File: config.mk
export PLATFORM = asap7
export DESIGN_NAME = branch_predictor_flat
export DESIGN_NICKNAME = d
export VERILOG_FILES = /design/src/rtl/branch_predictor_if.sv /design/src/rtl/branch_predictor.sv /design/src/flat_wrapper.sv
export SDC_FILE = /design/constraint.sdc
export NUM_CORES = 2
export LEC_CHECK = 0
export ABC_CLOCK_PERIOD_IN_PS = 455
export BUFFER_PORTS_ARGS = -buffer_cell BUFx3_ASAP7_75t_R
export CAP_MARGIN = 5
export CORE_UTILIZATION = 45
export CORNER = BC
export CTS_CLUSTER_DIAMETER = 5
export CTS_CLUSTER_SIZE = 40
export DETAILED_ROUTE_END_ITERATION = 12
export PLACE_DENSITY = 0.65
export SLEW_MARGIN = 5
export SYNTH_ARGS = -nofsm -noshare
export SYNTH_HDL_FRONTEND = slang
export SYNTH_SLANG_ARGS = --single-unit
File: constraint.sdc
# times in ps, capacitances in fF
create_clock -name clk -period 455 [get_ports clk]
set_input_delay 68.25 -clock clk [delete_from_list [all_inputs] [get_ports clk]]
set_output_delay 68.25 -clock clk [all_outputs]
set_load 2 [all_outputs]
File: src/rtl/branch_predictor_if.sv
// Fetch/execute signal bundle for branch_predictor.
// The predictor side uses the slave modport; the pipeline side uses master.
`ifndef RF_XLEN
`define RF_XLEN 32
`endif

interface branch_predictor_if #(
  parameter int XLEN = `RF_XLEN
);
  logic            if_valid;
  logic [XLEN-1:0] if_pc;
  logic            pred_taken;
  logic [XLEN-1:0] pred_target;
  logic            ex_valid;
  logic            ex_is_branch;
  logic [XLEN-1:0] ex_pc;
  logic            ex_br_taken;
  logic [XLEN-1:0] ex_target;
  logic            ex_pred_taken;
  logic [XLEN-1:0] ex_pred_target;
  logic            redirect;
  logic [XLEN-1:0] redirect_pc;

  modport master (
    output if_valid, if_pc,
    output ex_valid, ex_is_branch, ex_pc, ex_br_taken, ex_target,
    output ex_pred_taken, ex_pred_target,
    input  pred_taken, pred_target, redirect, redirect_pc
  );

  modport slave (
    input  if_valid, if_pc,
    input  ex_valid, ex_is_branch, ex_pc, ex_br_taken, ex_target,
    input  ex_pred_taken, ex_pred_target,
    output pred_taken, pred_target, redirect, redirect_pc
  );
endinterface

File: src/rtl/branch_predictor.sv
// Direct-mapped BTB + 2-bit counter predictor with execute-side mispredict redirect.
// Optional macro BP_STATS_EN adds saturating branch/mispredict counters.
`ifndef RF_XLEN
`define RF_XLEN 32
`endif

module branch_predictor #(
  parameter  int XLEN    = `RF_XLEN,
  parameter  int ENTRIES = 16,
  localparam int IDX_W   = $clog2(ENTRIES)
) (
  input  logic                 clk,
  input  logic                 rst_n,
  branch_predictor_if.slave    bp
`ifdef BP_STATS_EN
  ,
  output logic [31:0]          stat_branches,
  output logic [31:0]          stat_mispredicts
`endif
);

  localparam int TAG_W = XLEN - IDX_W - 2;

  logic             valid_q  [ENTRIES];
  logic [TAG_W-1:0] tag_q    [ENTRIES];
  logic [XLEN-1:0]  target_q [ENTRIES];
  logic [1:0]       ctr_q    [ENTRIES];

  // Fetch-side lookup: purely combinational from registered table state
  logic [IDX_W-1:0] if_idx;
  logic [TAG_W-1:0] if_tag;
  logic             if_hit;
  logic             pred_taken;

  assign if_idx     = bp.if_pc[IDX_W+1:2];
  assign if_tag     = bp.if_pc[XLEN-1:IDX_W+2];
  assign if_hit     = valid_q[if_idx] && (tag_q[if_idx] == if_tag);
  assign pred_taken = bp.if_valid && if_hit && ctr_q[if_idx][1];

  assign bp.pred_taken  = pred_taken;
  assign bp.pred_target = pred_taken ? target_q[if_idx] : bp.if_pc + XLEN'(4);

  // Execute-side resolution
  logic [IDX_W-1:0] ex_idx;
  logic [TAG_W-1:0] ex_tag;
  logic             ex_hit;
  logic [XLEN-1:0]  actual_next;
  logic             mispredict;

  assign ex_idx      = bp.ex_pc[IDX_W+1:2];
  assign ex_tag      = bp.ex_pc[XLEN-1:IDX_W+2];
  assign ex_hit      = valid_q[ex_idx] && (tag_q[ex_idx] == ex_tag);
  assign actual_next = (bp.ex_is_branch && bp.ex_br_taken) ? bp.ex_target
                                                           : bp.ex_pc + XLEN'(4);
  assign mispredict  = bp.ex_valid && (actual_next != bp.ex_pred_target);

  genvar gi;
  generate
    for (gi = 0; gi < ENTRIES; gi++) begin : g_entry
      logic             valid_reg;
      logic [TAG_W-1:0] tag_reg;
      logic [XLEN-1:0]  target_reg;
      logic [1:0]       ctr_reg;
      logic             sel;

      assign sel = bp.ex_valid && (ex_idx == IDX_W'(gi));

      always_ff @(posedge clk or negedge rst_n) begin
        if (!rst_n) begin
          valid_reg  <= 1'b0;
          tag_reg    <= '0;
          target_reg <= '0;
          ctr_reg    <= 2'b01;
        end else if (sel) begin
          if (bp.ex_is_branch) begin
            if (ex_hit) begin
              if (bp.ex_br_taken) begin
                if (ctr_reg != 2'b11) ctr_reg <= ctr_reg + 2'b01;
                target_reg <= bp.ex_target;
              end else if (ctr_reg != 2'b00) begin
                ctr_reg <= ctr_reg - 2'b01;
              end
            end else if (bp.ex_br_taken) begin
              // Allocation evicts whatever lived at this index
              valid_reg  <= 1'b1;
              tag_reg    <= ex_tag;
              target_reg <= bp.ex_target;
              ctr_reg    <= 2'b10;
            end
          end else if (bp.ex_pred_taken && ex_hit) begin
            valid_reg <= 1'b0;
          end
        end
      end

      assign valid_q[gi]  = valid_reg;
      assign tag_q[gi]    = tag_reg;
      assign target_q[gi] = target_reg;
      assign ctr_q[gi]    = ctr_reg;
    end
  endgenerate

  logic            redirect_reg;
  logic [XLEN-1:0] redirect_pc_reg;

  always_ff @(posedge clk or negedge rst_n) begin
    if (!rst_n) begin
      redirect_reg    <= 1'b0;
      redirect_pc_reg <= '0;
    end else begin
      redirect_reg <= mispredict;
      if (mispredict) redirect_pc_reg <= actual_next;
    end
  end

  assign bp.redirect    = redirect_reg;
  assign bp.redirect_pc = redirect_pc_reg;

`ifdef BP_STATS_EN
  logic [31:0] stat_branches_reg;
  logic [31:0] stat_mispredicts_reg;

  always_ff @(posedge clk or negedge rst_n) begin
    if (!rst_n) begin
      stat_branches_reg    <= '0;
      stat_mispredicts_reg <= '0;
    end else begin
      if (bp.ex_valid && bp.ex_is_branch && (stat_branches_reg != 32'hFFFF_FFFF))
        stat_branches_reg <= stat_branches_reg + 32'd1;
      // Counted on the edge that raises redirect
      if (mispredict && (stat_mispredicts_reg != 32'hFFFF_FFFF))
        stat_mispredicts_reg <= stat_mispredicts_reg + 32'd1;
    end
  end

  assign stat_branches    = stat_branches_reg;
  assign stat_mispredicts = stat_mispredicts_reg;
`endif

endmodule

File: src/flat_wrapper.sv
// flat-port wrapper written by rule: the top's interface ports become plain ports
module branch_predictor_flat 
#(
  parameter  int XLEN    = `RF_XLEN,
  parameter  int ENTRIES = 16,
  localparam int IDX_W   = $clog2(ENTRIES)
)
  (clk, rst_n, bp_if_valid, bp_if_pc, bp_ex_valid, bp_ex_is_branch, bp_ex_pc, bp_ex_br_taken, bp_ex_target, bp_ex_pred_taken, bp_ex_pred_target, bp_pred_taken, bp_pred_target, bp_redirect, bp_redirect_pc);
  branch_predictor_if #(.XLEN(XLEN)) bp_i ();
  input  logic clk;
  input  logic rst_n;
  input wire logic [$bits(bp_i.if_valid)-1:0] bp_if_valid;
  input wire logic [$bits(bp_i.if_pc)-1:0] bp_if_pc;
  input wire logic [$bits(bp_i.ex_valid)-1:0] bp_ex_valid;
  input wire logic [$bits(bp_i.ex_is_branch)-1:0] bp_ex_is_branch;
  input wire logic [$bits(bp_i.ex_pc)-1:0] bp_ex_pc;
  input wire logic [$bits(bp_i.ex_br_taken)-1:0] bp_ex_br_taken;
  input wire logic [$bits(bp_i.ex_target)-1:0] bp_ex_target;
  input wire logic [$bits(bp_i.ex_pred_taken)-1:0] bp_ex_pred_taken;
  input wire logic [$bits(bp_i.ex_pred_target)-1:0] bp_ex_pred_target;
  output wire logic [$bits(bp_i.pred_taken)-1:0] bp_pred_taken;
  output wire logic [$bits(bp_i.pred_target)-1:0] bp_pred_target;
  output wire logic [$bits(bp_i.redirect)-1:0] bp_redirect;
  output wire logic [$bits(bp_i.redirect_pc)-1:0] bp_redirect_pc;
  assign bp_i.if_valid = bp_if_valid;
  assign bp_i.if_pc = bp_if_pc;
  assign bp_i.ex_valid = bp_ex_valid;
  assign bp_i.ex_is_branch = bp_ex_is_branch;
  assign bp_i.ex_pc = bp_ex_pc;
  assign bp_i.ex_br_taken = bp_ex_br_taken;
  assign bp_i.ex_target = bp_ex_target;
  assign bp_i.ex_pred_taken = bp_ex_pred_taken;
  assign bp_i.ex_pred_target = bp_ex_pred_target;
  assign bp_pred_taken = bp_i.pred_taken;
  assign bp_pred_target = bp_i.pred_target;
  assign bp_redirect = bp_i.redirect;
  assign bp_redirect_pc = bp_i.redirect_pc;
  branch_predictor #(.XLEN(XLEN), .ENTRIES(ENTRIES)) u_core (.clk(clk), .rst_n(rst_n), .bp(bp_i));
endmodule
==> implementation parameters <==
Parameter                              Value

Placement
  Placed Instance Area ... 984.6 um2
  Worst setup timing slack at the placement stage ... -27.70 ps
  Placer congestion estimate ... 0.6377
  Number of port buffers ... 200
  Total half-perimeter wirelength after legalization and detailed placement ... 20740 um

Outcome
  Violations in the final reports ... setup timing
  Run status ... complete, but fails checks

STA
  Number of hold-slack violations in the final timing report ... 0
  Final hold slack ... 14.31 ps
  Worst max-slew margin expressed relative to the limit ... 9.545%
  RSZ-0062 raised after global routing ... yes
  Final Slew Violations ... 0
  Fin crit period ... 508.0 ps
  Highest achievable clock rate ... 1968 MHz
  Slew @ Worst Pin ... 289.5 ps
  Share of the clock period used by the worst path after layout ... 111.6%
  Final worst-path setup slack ... -53.00 ps
  Number of endpoints failing setup at the final stage ... 32
  Clk_skew ... 15.03 ps

Drt
  Highest metal layer with signal wires ... M7
  Via density per instance ... 8.822
  DRC viols ... 0
  First-pass iteration count of the detailed router ... 6
  Average wire per standard cell ... 3.631 um
  Detailed Route Iter0 Violations ... 2492
  Routed Antenna Nets ... 0
  Wire length after detailed routing ... 30950 um
  Vias post-DR ... 75200
  M3 wire length ... 15150 um
  Sum of M4 wire segment lengths after detailed routing ... 4964 um
  Detailed-routing wirelength on M2 ... 9568 um

Floorplanning
  Std-Cell Rows ... 165
  Die area ... 2188 um2
  Top Ports ... 201
  Die Span Y ... 46.78 um
  Placeable core region ... 1992 um2
  Die boundary width ... 46.78 um
  Initial standard-cell utilization of the core ... 45.29%

Logic synthesis
  Sequential fraction of the synthesis area ... 42.39%
  Mean Syn Cell Area ... 0.1354 um2
  Count of different cell masters after synthesis ... 43
  Total number of yosys warnings ... 1
  Primary FF master, synth ... DFFASRHQNx1_ASAP7_75t_R
  Post-synth design cell area ... 902.2 um2
  Synthesized netlist cell count ... 6662
  Async set-or-reset flop fraction in the synthesized netlist ... 100.0%
  Synthesis-stage register bit count ... 1009

Clocking
  CTS tree ... done
  Clock buffer count from CTS ... 156
  Clock slew seen by the registers of the worst setup and hold paths ... 10 ps
  Sink count of the clock tree ... 1009
  Number of H-tree levels ... 4
  Insertion delay of the later-clocked pin in the worst-skew pair ... 97 ps
  Buffer type at the clock tree root ... BUFx16f_ASAP7_75t_R
  Maximum root-to-sink buffer count ... 3

Setup path
  Number of cells traversed by the worst register-to-register path ... 14
  Launching element type of the critical path ... register
  Max incr delay on CP ... 52 ps
  Setup Crit Path Kind ... register to primary output
  Register-to-register setup slack ... 30 ps
  Crit path max-delay cell type ... DFFASRHQNx1_ASAP7_75t_R
  Type of destination of the critical path ... primary output
  Worst-path fanout max ... 5
  Reg-to-reg endpoint ... u_core.g_entry[15].tag_reg[17]
  Crit-path cells ... NAND2x1 -> OA211x2 -> OA33x2 -> AND2x4 -> XOR2x2 -> OR5x1 -> OR5x1 -> OR4x2 -> BUFx6f -> BUFx12f -> OR3x1 -> OA21x2 -> BUFx6f
  Data arrival time of the critical path ... 440 ps
  Required time at the worst-slack endpoint ... 387 ps
  Reg2reg start ... u_core.g_entry[7].tag_reg[19]

Power
  Worst IR drop on VDD ... 5.528 mV
  Power density over the cells ... 12710 nW/um2
  Leakage power total ... 0.6365 uW

Global route
  Total Routing Usage GR ... 16.35%
  Pin count of the biggest net entering global routing ... 120
  Via count of the first global-routing pass ... 63560
  Grt ovf ... 0
  Global-route wire length before repair ... 42980 um

Finish
  Layout Utilization ... 54.33%
  Antenna fix cells ... 0
  Layout overhead on the synthesized area ... 19.95%
  Number of flip-flops under the largest register name ... 512
  Post-route standard cell area excluding fillers ... 1082 um2
  Share of post-route cells with drive strength above 1 ... 28.01%
  Final #Nets ... 8117

Run
  Max-capacitance violation count ... 0

Hold path
  Hold path cells ... 3
  Type of the tightest min-delay check ... primary input to register
  Worst Hold Path EP ... u_core.g_entry[9].target_reg[1]
  Worst min-delay path startpoint ... bp_ex_target[1]
layout make-up:
class / instances / area, um2
Fill cell: 9912 / 909.7
Multi-Input combinational cell: 4541 / 451.7
Inverter: 448 / 19.74
Clock buffer: 199 / 76.44
Tap cell: 413 / 12.04
Tie cell: 1009 / 44.13
Sequential cell: 1009 / 382.5
Clock inverter: 88 / 13.56
Timing Repair Buffer: 817 / 82.09
synth_stat cells, types with 30 or more instances:
cell	number	area, um2
AOI211x1_ASAP7_75t_R	44	7.698
OA222x2_ASAP7_75t_R	85	14.87
BUFx3_ASAP7_75t_R	64	5.599
OA21x2_ASAP7_75t_R	163	16.64
INVx1_ASAP7_75t_R	448	19.60
NOR2x1_ASAP7_75t_R	596	52.14
XNOR2x2_ASAP7_75t_R	68	10.91
NAND2x1_ASAP7_75t_R	511	44.70
OR2x2_ASAP7_75t_R	31	2.712
AND4x1_ASAP7_75t_R	50	5.103
XOR2x2_ASAP7_75t_R	31	4.972
BUFx2_ASAP7_75t_R	584	42.57
AND2x2_ASAP7_75t_R	270	23.62
AOI21x1_ASAP7_75t_R	163	19.01
OR3x1_ASAP7_75t_R	158	13.82
OR4x1_ASAP7_75t_R	30	3.062
AO21x1_ASAP7_75t_R	1175	102.8
AND3x1_ASAP7_75t_R	522	45.66
OA211x2_ASAP7_75t_R	394	45.96
OA22x2_ASAP7_75t_R	51	7.436
DFFASRHQNx1_ASAP7_75t_R	1009	382.5
how the worst max path moves through the flow:
stage                                             start                            end  slack, ps  cells past startpoint
after floorplan                             bp_if_pc[3]             bp_pred_target[31]         -3                     12
after global routing      u_core.g_entry[7].tag_reg[19]              bp_pred_target[5]        -60                     13
final                     u_core.g_entry[7].tag_reg[19]              bp_pred_target[6]        -53                     13
after global placement                      bp_if_pc[2]             bp_pred_target[20]        -29                     15
after CTS                 u_core.g_entry[11].tag_reg[5]              bp_pred_target[6]        -68                     13
after detailed placement                    bp_ex_pc[3]  u_core.g_entry[15].tag_reg[8]        -28                     17
layout by cell type, fill, tap and decap left out, drive strengths merged, types with 68 or more instances in the layout:
| master | Yosys | routed |
|---|---|---|
| AND2 | 270 | 270 |
| AND3 | 522 | 522 |
| AO21 | 1175 | 1175 |
| AOI21 | 163 | 163 |
| BUF | 663 | 1016 |
| DFFASRHQN | 1009 | 1009 |
| INV | 448 | 516 |
| NAND2 | 526 | 526 |
| NOR2 | 596 | 596 |
| OA21 | 163 | 163 |
| OA211 | 394 | 394 |
| OA222 | 85 | 85 |
| OR3 | 158 | 158 |
| TIEHI | 1 | 1009 |
| XNOR2 | 68 | 68 |
worst max-delay path: cells and delay by family (launching register included):
family / cells / cell delay (ps)
buffers and inverters: 3 / 50
and+or+nand+nor: 6 / 146
DFF: 1 / 52
AOI/OAI and AO/OA: 3 / 65
xor gates and xnor gates: 1 / 19
report_power, final:
part,total [uW],switching (uW),internal (uW)
Sequential,4010,424,3580
Combinational,2510,1210,1300
Clock,7240,2040,5200
per-stage QoR:
step / total power (uW) / cells / TNS (ps)
after floorplan: 5957 / 7670 / -3.419
after global placement: 6461 / 8162 / -4537
after detailed placement: 6481 / 8162 / -4697
after CTS: 13710 / 8514 / -1942
after global routing: 14010 / 8524 / -1797
final: 13760 / 8524 / -1541
cells by family (layout without fill, tap and decap cells):
kind of cell / Yosys count / in the layout / synth area share, %
AND/OR/NAND/NOR: 2239 / 2239 / 22.21
AO/OA/AOI/OAI: 2203 / 2203 / 25.86
buffers and inverters: 1111 / 1552 / 7.763
flip-flops: 1009 / 1009 / 42.39
XOR/XNOR: 99 / 99 / 1.760
other: 1 / 1009 / 0.004848
layer usage:
metal / vias to the layer above / global-route usage [%]
M7: - / 0.1129
M6: 12 / 0.04215
M5: 32 / 4.141
M4: 818 / 5.612
M3: 7394 / 33.48
M2: 42210 / 36.81
M1: 24730 / -
timing repair:
item / in CTS / in global routing
hold endpoints to repair: 427 / 0
pin swaps: 24 / 12
hold buffers: 44 / 0
setup buffers: 16 / 9
endpoints found under the setup margin: 33 / 32
cloned: 5 / 2
gates resized for setup: 25 / 10
(Power assumes the default switching activity.)
